===== src/rtl/regfile_32x64.sv =====
// regfile_32x64: architectural register file for the pipelined LEGv8 datapath.
// 2**ADDR_WIDTH registers of DATA_WIDTH bits, one synchronous write port and two
// combinational read ports. Register ZERO_REG (XZR) has no storage and always reads 0.
// Optional feature macro: REGFILE_BYPASS_EN enables a same-cycle write-through bypass
// on both read ports. Without it, reads return the stored (pre-edge) value.
// Reset is asynchronous and active-low; it clears every register immediately.

module regfile_32x64 #(
  parameter int unsigned DATA_WIDTH = 64,
  parameter int unsigned ADDR_WIDTH = 5,
  parameter int unsigned ZERO_REG   = 31
) (
  input  logic                  clk,
  input  logic                  reset,
  input  logic                  write_en,
  input  logic [ADDR_WIDTH-1:0] write_addr,
  input  logic [DATA_WIDTH-1:0] write_data,
  input  logic [ADDR_WIDTH-1:0] read_addr1,
  input  logic [ADDR_WIDTH-1:0] read_addr2,
  output logic [DATA_WIDTH-1:0] read_data1,
  output logic [DATA_WIDTH-1:0] read_data2
);

  localparam int unsigned NumRegs = 2 ** ADDR_WIDTH;
  localparam logic [ADDR_WIDTH-1:0] ZeroAddr = ADDR_WIDTH'(ZERO_REG);

  // One-hot write enables, all gated by write_en.
  logic [NumRegs-1:0] wr_dec;

  // Current contents of every register as seen by the read muxes.
  logic [NumRegs-1:0][DATA_WIDTH-1:0] reg_vals;

  // Write address decode: exactly one line high when write_en=1, none otherwise.
  always_comb begin
    wr_dec = '0;
    if (write_en) begin
      wr_dec[write_addr] = 1'b1;
    end
  end

  for (genvar i = 0; i < NumRegs; i++) begin : g_reg
    if (i == ZERO_REG) begin : g_zero
      // XZR: no storage, its enable line is simply left unused.
      logic unused_en;
      assign unused_en   = wr_dec[i];
      assign reg_vals[i] = '0;
    end else begin : g_store
      logic [DATA_WIDTH-1:0] reg_d;
      logic [DATA_WIDTH-1:0] reg_q;

      // Next state: load write_data when this register's enable line is high.
      always_comb begin
        reg_d = reg_q;
        if (wr_dec[i]) begin
          reg_d = write_data;
        end
      end

      // Storage flop; reset wins over any write on the same edge.
      always_ff @(posedge clk or negedge reset) begin
        if (!reset) begin
          reg_q <= '0;
        end else begin
          reg_q <= reg_d;
        end
      end

      assign reg_vals[i] = reg_q;
    end
  end

`ifdef REGFILE_BYPASS_EN
  // Bypass is suppressed during reset so reads stay 0 while reset is low.
  logic bypass_ok;
  assign bypass_ok = reset & write_en & (write_addr != ZeroAddr);

  // Read ports with write-through bypass for the WB-to-ID hazard.
  always_comb begin
    read_data1 = reg_vals[read_addr1];
    read_data2 = reg_vals[read_addr2];
    if (bypass_ok && (read_addr1 == write_addr)) begin
      read_data1 = write_data;
    end
    if (bypass_ok && (read_addr2 == write_addr)) begin
      read_data2 = write_data;
    end
  end
`else
  // Read ports: plain combinational muxes over the stored values.
  always_comb begin
    read_data1 = reg_vals[read_addr1];
    read_data2 = reg_vals[read_addr2];
  end
`endif

endmodule


===== config.mk =====
export PLATFORM = ihp-sg13g2
export DESIGN_NAME = regfile_32x64
export DESIGN_NICKNAME = d
export VERILOG_FILES = /design/src/rtl/regfile_32x64.sv
export SDC_FILE = /design/constraint.sdc
export NUM_CORES = 2
export LEC_CHECK = 0
export ABC_AREA = 1
export ABC_CLOCK_PERIOD_IN_PS = 880
export CORE_MARGIN = 20
export CORE_UTILIZATION = 58
export CTS_CLUSTER_DIAMETER = 50
export DETAILED_ROUTE_END_ITERATION = 8
export DONT_BUFFER_PORTS = 1
export PLACE_DENSITY = 0.79
export SYNTH_ARGS = -nofsm -noshare
export SYNTH_HDL_FRONTEND = slang
export SYNTH_SLANG_ARGS = --single-unit

===== constraint.sdc =====
create_clock -name clk -period 0.88 [get_ports clk]
set_clock_uncertainty 0.15 [all_clocks]
set_input_delay 0 -clock clk [delete_from_list [all_inputs] [get_ports clk]]
set_output_delay 0 -clock clk [all_outputs]
set_load 0.02 [all_outputs]

===== ihp-sg13g2_excerpts/config.mk =====
# From ihp-sg13g2/config.mk (excerpt)
# The design's config.mk overrides what is set with ?=.
export DONT_USE_CELLS += \
sg13g2_lgcp_1 \
sg13g2_sighold \
sg13g2_slgcp_1 \
sg13g2_dfrbp_2
export MIN_ROUTING_LAYER    ?= Metal2
export MAX_ROUTING_LAYER    ?= Metal5

===== ihp-sg13g2_excerpts/tech.lef =====
# From ihp-sg13g2/lef/sg13g2_tech.lef (excerpt)
LAYER Metal1
  TYPE ROUTING ;
  DIRECTION HORIZONTAL ;
  PITCH 0.42 ;
  WIDTH 0.16 ;
END Metal1
LAYER Metal2
  TYPE ROUTING ;
  DIRECTION VERTICAL ;
  PITCH 0.48 ;
  WIDTH 0.20 ;
END Metal2
LAYER Metal3
  TYPE ROUTING ;
  DIRECTION HORIZONTAL ;
  PITCH 0.42 ;
  WIDTH 0.20 ;
END Metal3
LAYER Metal4
  TYPE ROUTING ;
  DIRECTION VERTICAL ;
  PITCH 0.48 ;
  WIDTH 0.20 ;
END Metal4
LAYER Metal5
  TYPE ROUTING ;
  DIRECTION HORIZONTAL ;
  PITCH 0.42 ;
  WIDTH 0.20 ;
END Metal5
# From ihp-sg13g2/lef/sg13g2_stdcell.lef (excerpt)
SITE CoreSite
  CLASS CORE ;
  SIZE 0.48 BY 3.78 ;
END CoreSite

===== ihp-sg13g2_excerpts/setRC.tcl =====
# From ihp-sg13g2/setRC.tcl (excerpt)
# kohm/um and pF/um, for estimates until the routed wires are extracted.
set_layer_rc -layer Metal2 -resistance 2.53519E-03 -capacitance 1.69121E-04
set_layer_rc -layer Metal3 -resistance 1.54329E-03 -capacitance 1.82832E-04
set_layer_rc -layer Metal4 -resistance 6.31424E-04 -capacitance 1.66454E-04
set_layer_rc -layer Metal5 -resistance 6.84051E-04 -capacitance 8.57431E-05
set_wire_rc -signal -resistance 2.07259E-03 -capacitance 1.73072E-04
set_wire_rc -clock -resistance 2.48603E-03 -capacitance 1.44812E-04

===== ihp-sg13g2_excerpts/cells.lib =====
/* An excerpt, not the whole library; the values are those that the flow read. It holds, for a
   selection of cell families, the type with the most instances after synthesis. It also covers part
   of the worst setup path after layout. Delay tables are given for some arcs of that path, cut to
   the rows and columns near its slews and loads. Everything else is left out. */
/* ihp-sg13g2/lib/sg13g2_stdcell_typ_1p20V_25C.lib */
library (sg13g2_stdcell_typ_1p20V_25C) {
  delay_model : table_lookup;
  capacitive_load_unit (1,pf);
  leakage_power_unit : "1pW";
  time_unit : "1ns";
  voltage_unit : "1V";
  nom_temperature : 25;
  nom_voltage : 1.2;
  operating_conditions (sg13g2_stdcell_typ_1p20V_25C) {
    process : 1;
    temperature : 25;
    voltage : 1.2;
  }
  lu_table_template (TIMING_DELAY_7x7ds1) {
    variable_1 : input_net_transition;
    variable_2 : total_output_net_capacitance;
  }
  cell (sg13g2_a21oi_1) {
    area : 9.072;
    cell_leakage_power : 114.477;
    pin (Y) {
      direction : "output";
      function : "!((A1*A2)+B1)";
    }
    pin (A1) {
      direction : "input";
      capacitance : 0.00301392;
    }
    pin (A2) {
      direction : "input";
      capacitance : 0.00304949;
    }
    pin (B1) {
      direction : "input";
      capacitance : 0.00287829;
    }
  }
  cell (sg13g2_buf_1) {
    area : 7.2576;
    pin (X) {
      direction : "output";
      function : "A";
      timing () {
        related_pin : "A";
        timing_sense : positive_unate;
        timing_type : combinational;
        cell_rise (TIMING_DELAY_7x7ds1) {
          index_1 ("0.0186, 0.0966, 0.174, 0.3294");
          index_2 ("0.039, 0.0648, 0.108, 0.18");
          values ( \
            "0.158891, 0.230819, 0.350969, 0.551218", \
            "0.192875, 0.26469, 0.385024, 0.585176", \
            "0.214343, 0.286279, 0.406452, 0.606907", \
            "0.246186, 0.317797, 0.437829, 0.63809" \
          );
        }
      }
    }
    pin (A) {
      direction : "input";
      capacitance : 0.00226339;
    }
  }
  cell (sg13g2_buf_16) {
    area : 45.36;
    pin (X) {
      direction : "output";
      function : "A";
      timing () {
        related_pin : "A";
        timing_sense : positive_unate;
        timing_type : combinational;
        cell_rise (TIMING_DELAY_7x7ds1) {
          index_1 ("0.174, 0.3294, 0.6408");
          index_2 ("0.001, 0.3744");
          values ( \
            "0.118026, 0.195208", \
            "0.153532, 0.234971", \
            "0.20233, 0.294003" \
          );
        }
      }
    }
    pin (A) {
      direction : "input";
      capacitance : 0.0170499;
    }
  }
  cell (sg13g2_buf_4) {
    area : 14.5152;
    pin (X) {
      direction : "output";
      function : "A";
      timing () {
        related_pin : "A";
        timing_sense : positive_unate;
        timing_type : combinational;
        cell_rise (TIMING_DELAY_7x7ds1) {
          index_1 ("0.0186, 0.0966, 0.174");
          index_2 ("0.001, 0.0936, 0.156");
          values ( \
            "0.0708627, 0.146472, 0.190494", \
            "0.112562, 0.189354, 0.233147", \
            "0.142069, 0.221334, 0.264958" \
          );
        }
      }
    }
    pin (A) {
      direction : "input";
      capacitance : 0.00370215;
    }
  }
  cell (sg13g2_buf_8) {
    area : 23.5872;
    pin (X) {
      direction : "output";
      function : "A";
      timing () {
        related_pin : "A";
        timing_sense : positive_unate;
        timing_type : combinational;
        cell_fall (TIMING_DELAY_7x7ds1) {
          index_1 ("0.0966, 0.174");
          index_2 ("0.001, 0.1872");
          values ( \
            "0.100198, 0.166951", \
            "0.124937, 0.193854" \
          );
        }
      }
    }
    pin (A) {
      direction : "input";
      capacitance : 0.00856578;
    }
  }
  cell (sg13g2_dfrbpq_1) {
    area : 48.9888;
    cell_leakage_power : 510.516;
    pin (Q) {
      direction : "output";
      function : "IQ";
    }
    pin (CLK) {
      direction : "input";
      capacitance : 0.00276968;
    }
    pin (D) {
      direction : "input";
      capacitance : 0.00141962;
    }
    pin (RESET_B) {
      direction : "input";
      capacitance : 0.00508666;
    }
    ff (IQ,IQN) {
      clear : "RESET_B'";
      clocked_on : "CLK";
      next_state : "D";
    }
  }
  cell (sg13g2_nand2_1) {
    area : 7.2576;
    cell_leakage_power : 81.2456;
    pin (Y) {
      direction : "output";
      function : "!(A*B)";
    }
    pin (A) {
      direction : "input";
      capacitance : 0.00288593;
    }
    pin (B) {
      direction : "input";
      capacitance : 0.00297812;
    }
  }
  cell (sg13g2_nand2_2) {
    area : 10.8864;
    pin (Y) {
      direction : "output";
      function : "!(A*B)";
      timing () {
        related_pin : "B";
        timing_sense : negative_unate;
        timing_type : combinational;
        cell_fall (TIMING_DELAY_7x7ds1) {
          index_1 ("0.0186, 0.0966, 0.174");
          index_2 ("0.001, 0.0468");
          values ( \
            "0.0335398, 0.133185", \
            "0.0573555, 0.170153", \
            "0.0707263, 0.201703" \
          );
        }
      }
    }
    pin (A) {
      direction : "input";
      capacitance : 0.00559162;
    }
    pin (B) {
      direction : "input";
      capacitance : 0.00571313;
    }
  }
  cell (sg13g2_nand3_1) {
    area : 9.072;
    pin (Y) {
      direction : "output";
      function : "!(A*B*C)";
      timing () {
        related_pin : "A";
        timing_sense : negative_unate;
        timing_type : combinational;
        cell_rise (TIMING_DELAY_7x7ds1) {
          index_1 ("0.0966, 0.174");
          index_2 ("0.001, 0.0234, 0.039, 0.0648");
          values ( \
            "0.0492942, 0.132368, 0.176997, 0.248766", \
            "0.0610425, 0.166523, 0.216295, 0.290763" \
          );
        }
      }
    }
    pin (A) {
      direction : "input";
      capacitance : 0.00287977;
    }
    pin (B) {
      direction : "input";
      capacitance : 0.00300949;
    }
    pin (C) {
      direction : "input";
      capacitance : 0.00297917;
    }
  }
  cell (sg13g2_o21ai_1) {
    area : 9.072;
    cell_leakage_power : 126.64;
    pin (Y) {
      direction : "output";
      function : "!((A1+A2)*B1)";
    }
    pin (A1) {
      direction : "input";
      capacitance : 0.00337155;
    }
    pin (A2) {
      direction : "input";
      capacitance : 0.0033406;
    }
    pin (B1) {
      direction : "input";
      capacitance : 0.00320963;
    }
  }
}

==> After elaboration in Yosys (flattened, before gate mapping) <==
Index checks and enable logic that the tools add are counted.
{ "totals": {"ff_bits": 1984, "inputBits": 82, "output_inout_bits": 128, "elab_cells": 43} }
{ "op_classes": {"n_lt_le_gt_ge": 4, "n_mux": 7, "n_reduce_logical": 1} }
{ "ops": {"columns": ["cell", "count"], "rows": [
  ["$bmux 64 s5", 2],
  ["$mux 64", 2],
  ["$mux 31", 1],
  ["$lt 5x6->1 const B", 3],
  ["$demux 1 s5", 1],
  ["$ge 5x1->1 const B", 1],
  ["$logic_and 1x1->1", 1],
  ["$mux 1", 1]
]} }

==> Longest topological paths before layout <==
{ "depth": {"word_depth": 5, "ltp_mapped": 13, "mapped_depth_nobuf": 10} }

==> Worst setup path after synthesis <==
Ideal clock, no wire load.
{ "synth_timing": {"kind": "input to output", "from": "input port read_addr2[2]", "to": "output port read_data2[40]", "arrival_ns": 0.838, "required_time_ns": 0.730, "slack_ns": -0.108, "path_stages": 13, "n_path_buf": 5, "cell_sequence": "buf_16 nand2_2 buf_16 inv_8 buf_16 buf_16 buf_16 a21oi_2 nand3_1 nand2_1 nand2_2 nand2_2 nand2_1"} }
{ "synth_between": {"elab_chain_cells": 2} }
{ "synth_rtl": {"columns": ["item", "line_no", "source"], "rows": [
  ["start: declaration", "19", "input logic [ADDR_WIDTH-1:0] read_addr2,"],
  ["$bmux 64 s5", "92", "read_data2 = reg_vals[read_addr2];"],
  ["$mux 64 (not written as such)", "92", null],
  ["end: declaration", "21", "output logic [DATA_WIDTH-1:0] read_data2"]
]} }
No other way between the ends. The select of a mux whose other input is x is not followed.

==> Worst setup path in the final report <==
{ "layout_timing": {"from": "input port read_addr2[2]", "to": "output port read_data2[29]"} }
The elaborated chain is that of the path after synthesis.

==> Use of the excerpt's cells after synthesis <==
{ "synth_cells_by_type": {"columns": ["lib_cell", "count", "total_area_um2"], "rows": [
  ["nand2_1", 4509, 32724.5],
  ["o21ai_1", 2721, 24684.9],
  ["dfrbpq_1", 1984, 97193.8],
  ["nand3_1", 1557, 14125.1],
  ["a21oi_1", 1120, 10160.6],
  ["buf_8", 717, 16912.0],
  ["buf_4", 358, 5196.4],
  ["nand2_2", 237, 2580.1],
  ["buf_1", 201, 1458.8],
  ["buf_16", 116, 5261.8],
  ["other types (16)", 2403, 18554.1],
  ["total", 15923, 228852.1]
]} }

==> Slew, load and delay along the final worst setup path <==
Extracted parasitics: loads include the wires, and delays are computed at the effective capacitance, not at the whole load.
{ "layout_path_start": {"kind": "input to output", "port_arrival_ns": 0.0000} }
{ "layout_arcs": {"columns": ["lib_cell", "arc", "edges", "wire_delay_in_ns", "input_transition_ns", "fanout", "load_cap_pF", "cell_delay_ns", "t_out_ns"], "rows": [
  ["buf_16", "A -> X", "rise -> rise", 0.1218, 0.2436, 2, 0.0246, 0.1389, 0.2607],
  ["buf_4", "A -> X", "rise -> rise", 0.0005, 0.0310, 4, 0.0537, 0.1188, 0.3799],
  ["buf_4", "A -> X", "rise -> rise", 0.0025, 0.0687, 4, 0.0507, 0.1383, 0.5206],
  ["buf_1", "A -> X", "rise -> rise", 0.0005, 0.0660, 4, 0.0430, 0.1900, 0.7111],
  ["buf_1", "A -> X", "rise -> rise", 0.0013, 0.1803, 8, 0.0557, 0.2612, 0.9737],
  ["buf_1", "A -> X", "rise -> rise", 0.0015, 0.2315, 8, 0.0648, 0.2970, 1.2721],
  ["nand2_1", "B -> Y", "rise -> fall", 0.0002, 0.2680, 1, 0.0109, 0.1476, 1.4200],
  ["nand3_1", "B -> Y", "fall -> rise", 0.0002, 0.1014, 1, 0.0052, 0.0729, 1.4931],
  ["nand3_1", "B -> Y", "rise -> fall", 0.0001, 0.0561, 1, 0.0169, 0.1648, 1.6580],
  ["nand3_1", "A -> Y", "fall -> rise", 0.0004, 0.1592, 1, 0.0245, 0.1631, 1.8216],
  ["nand2_2", "B -> Y", "rise -> fall", 0.0007, 0.1355, 1, 0.0118, 0.0928, 1.9151],
  ["nand2_2", "A -> Y", "fall -> rise", 0.0002, 0.0571, 1, 0.0117, 0.0478, 1.9631],
  ["nand2_2", "B -> Y", "rise -> fall", 0.0002, 0.0475, 1, 0.0330, 0.1146, 2.0779],
  ["buf_8", "A -> X", "fall -> fall", 0.0015, 0.1273, 1, 0.0240, 0.1183, 2.1977]
]} }
{ "layout_path_end": {"arrival_ns": 2.1981, "required_time_ns": 0.7300, "slack_ns": -1.4681} }

==> results.md <==
- CTS built an H-tree with a depth of 6.
- The count of buffers added on input and output ports is 0.
- The I/O pin count is 210.
- The total length of routed Metal3 wires is 352700 um.
- The net count of the finished layout is slightly above 20000.
- The post-CTS clock slew at the launch and capture registers of the worst setup and hold paths is about 0.02 ns.
- The detail route stage leaves a number of antenna-violating nets equal to 0.
- The time the worst path needs with I/O delays and setup is roughly 2.3 ns.
- The initial antenna violation count is 34.
- Of all nets on the critical path, the largest fanout is approximately 150.
- The weighted congestion reported at the end of routability-driven placement is about 0.54.
- The number of nets handed over by synthesis was between 15000 and 20000.
- In the final layout, the share of cells above drive strength 1 is approximately a fifth.
- The area occupied by multi-input gates is around 100000 sq um.
- The wire length of the first global-routing pass is between 1000000 and 1500000 um.
- The routed length on Metal2 is 328600 um.
- Grouping stages by cell kind, the critical path spends the most delay in buffers and inverters.
- The number of rows in the core area is approximately 170.
- The initial core utilization is approximately 60%.
- The via count of the first global-routing pass is 143300.
- The worst-path cell with the longest stage delay is sg13g2_buf_1.
- Ranked by flip-flop count, first place goes to g.g_store.reg_q.
- The final reports fail on hold timing, fanout limit, setup timing.
- For this run the aggregate overflow at the end of global routing stands at 0.
- The relative slew slack is between 50 and 60%.
- The peak supply drop is around 65 mV.
- The die boundary width is between 600 and 700 um.
- The number of tap cells inserted is 0.
- The share of the yosys chip area belonging to registers is 42.47%.
- The number of buffers created by CTS is 390.
- By area the synthesized netlist is led by sg13g2_dfrbpq_1 42%, sg13g2_nand2_1 14%, sg13g2_o21ai_1 11%.
- Setup repair after global routing could not meet its margin everywhere.
- The layout filler cell count is around 13000.
- The area overhead of the layout relative to synthesis is 29.54%.
- The largest net degree at the start of global routing is approximately 400.
- The number of endpoints failing setup at the final stage is between 3000 and 4000.
- The largest registers in the layout are g.g_store.reg_q: 1984 flops.
- The final worst slack is -1.468 ns.
- The average instance in the mapped netlist occupies around 14 sq um.
- The total global-route track usage is between 20% and 30%.
- The amount of wire on Metal4 after detailed routing is between 200000 and 300000 um.
- Together, buffers and inverters on the worst path number 7.
- After detailed routing, the number of remaining DRC violations is 0.
- The die covers between 400000 and 500000 sq um.
- TritonCTS built the clock tree.
- Walking the worst path, the cells encountered are buf_16 > buf_4 > buf_4 > buf_1 > buf_1 > buf_1 > nand2_1 > nand3_1 > nand3_1 > nand3_1 > nand2_2 > nand2_2 > nand2_2 > buf_8.
- Summed over all instances, the cell type with the most area after synthesis is sg13g2_dfrbpq_1.
- Power comes to ~330000 uW.
- Across the run, the number of max-cap violations was 0.
- The instance area after placement is 261500 sq um.
- The setup path with the least slack is of type in -> out.
- STA classifies the critical path endpoint as an output port.
- The placed cell count is 19630.
- The slew at the pin closest to its max-slew limit is 1.097 ns.
- The flip-flop and latch count after synthesis is roughly 2000.
- The post-DP HPWL is between 500000 and 600000 um.
- The post-synthesis instance total is roughly 16000.
- The worst setup path is launched from a primary input.
- Dividing total power by cell area gives a power density of 1097 nW/um^2.
- The number of pins exceeding their max-slew limit in the final report came to 0.
- The detailed router finished its first iteration with 29060 violations.
- The leakage power of the design is roughly 9.6 uW.
- The routed design has 973800 um of wire.
- Dividing the detail-routed wire length by the instance count gives about 47 um.
- For the worst setup path, the data required time is between 0.7 and 0.8 ns.
- The max-fanout violation count is 2.
- For the worst setup path, the data arrival time is 2.20 ns.
- On the final layout, the worst hold slack is -0.1879 ns.
- The area of all sequential standard cells is approximately 97000 sq um.
- The cell area after technology mapping is between 200000 and 250000 sq um.
- The count of yosys warnings during synthesis is 1.
- The number of distinct standard cells referenced by the synthesized netlist is 26.
- The register with the most flip-flops in the layout has 1984 of them.
- The run finished, with violations left.
- Counting every sink on the clock net gives 1984.
- The latest clock arrival within the worst-skew pair is approximately 0.47 ns.
- In this run the deepest clock path goes through 4 buffers.
- The area of all placed cells without fillers is about 300000 sq um.
- The class of the worst hold path is in -> reg.
- The root buffer cell chosen for the clock tree is sg13g2_buf_16.
- The delay of the slowest cell on the worst path is roughly 0.3 ns.
- After layout, the worst path uses 266.8% of the clock period.
- The die boundary height is between 600 and 700 um.
- The fmax is between 0.4 and 0.5 GHz.
- In this run the standard cell core region covers between 300000 and 400000 sq um.
- The share of synthesized area in the top cell type comes to a little over two fifths.
- The per-cell via count in the routed design is 8.198.
- The total iterations of the first detailed-routing run is 9.
- The non-filler instance count after layout is around 20000.
- The final count of hold timing violations is between 70 and 80.
- For this block, the via count after detailed routing is between 150k and 200k.
[metrics by stage]
stage	TNS, ns	utilization [%]	worst slack, ns
5_1_grt	-848.77	75.70	-2.360
3_5_place_dp	-832.53	66.78	-2.951
4_1_cts	-644.21	74.83	-1.595
3_3_place_gp	-728.71	66.74	-2.829
2_1_floorplan	-102.46	-	-0.09077
6_report	-1225.67	75.71	-1.468
[layout by cell type (no fill, tap or decap), types with 514 or more instances in the layout]
cell,n
sg13g2_nand2_1,3829
sg13g2_o21ai_1,2721
sg13g2_inv_1,953
sg13g2_buf_16,754
sg13g2_nand3_1,1557
sg13g2_dfrbpq_1,1984
sg13g2_buf_2,514
sg13g2_nand2_2,917
sg13g2_buf_1,3164
sg13g2_buf_8,888
sg13g2_a21oi_1,1046
[kinds of logic after synthesis]
kind of cell | Yosys count | synth area share, %
muxes | 15 | 0.1189
DFF | 1984 | 42.47
and+or+nand+nor | 7578 | 26.40
buffers and inverters | 2425 | 15.28
AOI/OAI and AO/OA | 3921 | 15.73
[worst min-delay path: cells and delay by family]
kind | cells | cell delay [ns]
AOI/OAI and AO/OA | 1 | 0.07
buffers and inverters | 1 | 0.13
and+or+nand+nor | 2 | 0.17
[Yosys cell counts]
library cell and instances:
sg13g2_a21o_1 2, sg13g2_a21oi_1 1120, sg13g2_a21oi_2 78, sg13g2_buf_1 201, sg13g2_buf_16 116, sg13g2_buf_2 112
sg13g2_buf_4 358, sg13g2_buf_8 717, sg13g2_dfrbpq_1 1984, sg13g2_inv_1 906, sg13g2_inv_2 5, sg13g2_inv_4 3
sg13g2_inv_8 7, sg13g2_mux2_1 15, sg13g2_nand2_1 4509, sg13g2_nand2_2 237, sg13g2_nand2b_1 429, sg13g2_nand3_1 1557
sg13g2_nand3b_1 19, sg13g2_nor2_1 542, sg13g2_nor2_2 59, sg13g2_nor2b_1 121, sg13g2_nor2b_2 31, sg13g2_nor3_1 59
sg13g2_nor3_2 15, sg13g2_o21ai_1 2721
[repair_timing]
item,CTS,global route
gates cloned,0,0
pin swaps,401,306
setup buffers,120,64
hold buffers,196,12
endpoints found under the hold margin,3572,410
endpoints found under the setup margin,128,2681
gates resized for setup,881,486
[path summary, 6_finish.rpt]
kind	start	end	slack, ns	depth (start not counted)
worst max-delay path	read_addr2[2]	read_data2[29]	-1.47	14
worst min-delay path	write_addr[2]	g_reg[24].g_store.reg_q[17]	-0.19	4
worst max register to register	g_reg[22].g_store.reg_q[29]	g_reg[22].g_store.reg_q[29]	-0.11	3
worst min register to register	g_reg[20].g_store.reg_q[22]	g_reg[20].g_store.reg_q[22]	0.14	2
max in group asynchronous	reset	g_reg[11].g_store.reg_q[33]	-0.50	7
min in group asynchronous	reset	g_reg[10].g_store.reg_q[52]	0.35	3
[report_power, final]
part | total, uW | internal [uW] | switching [uW]
clock network | 112000 | 74600 | 37300
logic | 60100 | 24100 | 36100
registers | 153000 | 144000 | 9090
total | 325000 | 243000 | 82400
[layout make-up]
| cell class | count | share of cell area [%] |
|---|---|---|
| diodes | 9 | 0.01652 |
| clock buffers | 467 | 6.859 |
| clock inverters | 101 | 0.2442 |
| inverters | 921 | 1.751 |
| multi-input cells | 11510 | 33.76 |
| flip-flops and latches | 1984 | 32.79 |
| repair buffers | 5546 | 24.58 |
[layer usage]
metal	global-route usage (%)	share of wire, %	up-vias
Metal5	0.8738	3.3	-
Metal4	12.01	27	4332
Metal3	34.10	36	27060
Metal2	51.88	34	74420
Metal1	-	-	62580
(Power assumes the default switching activity.)
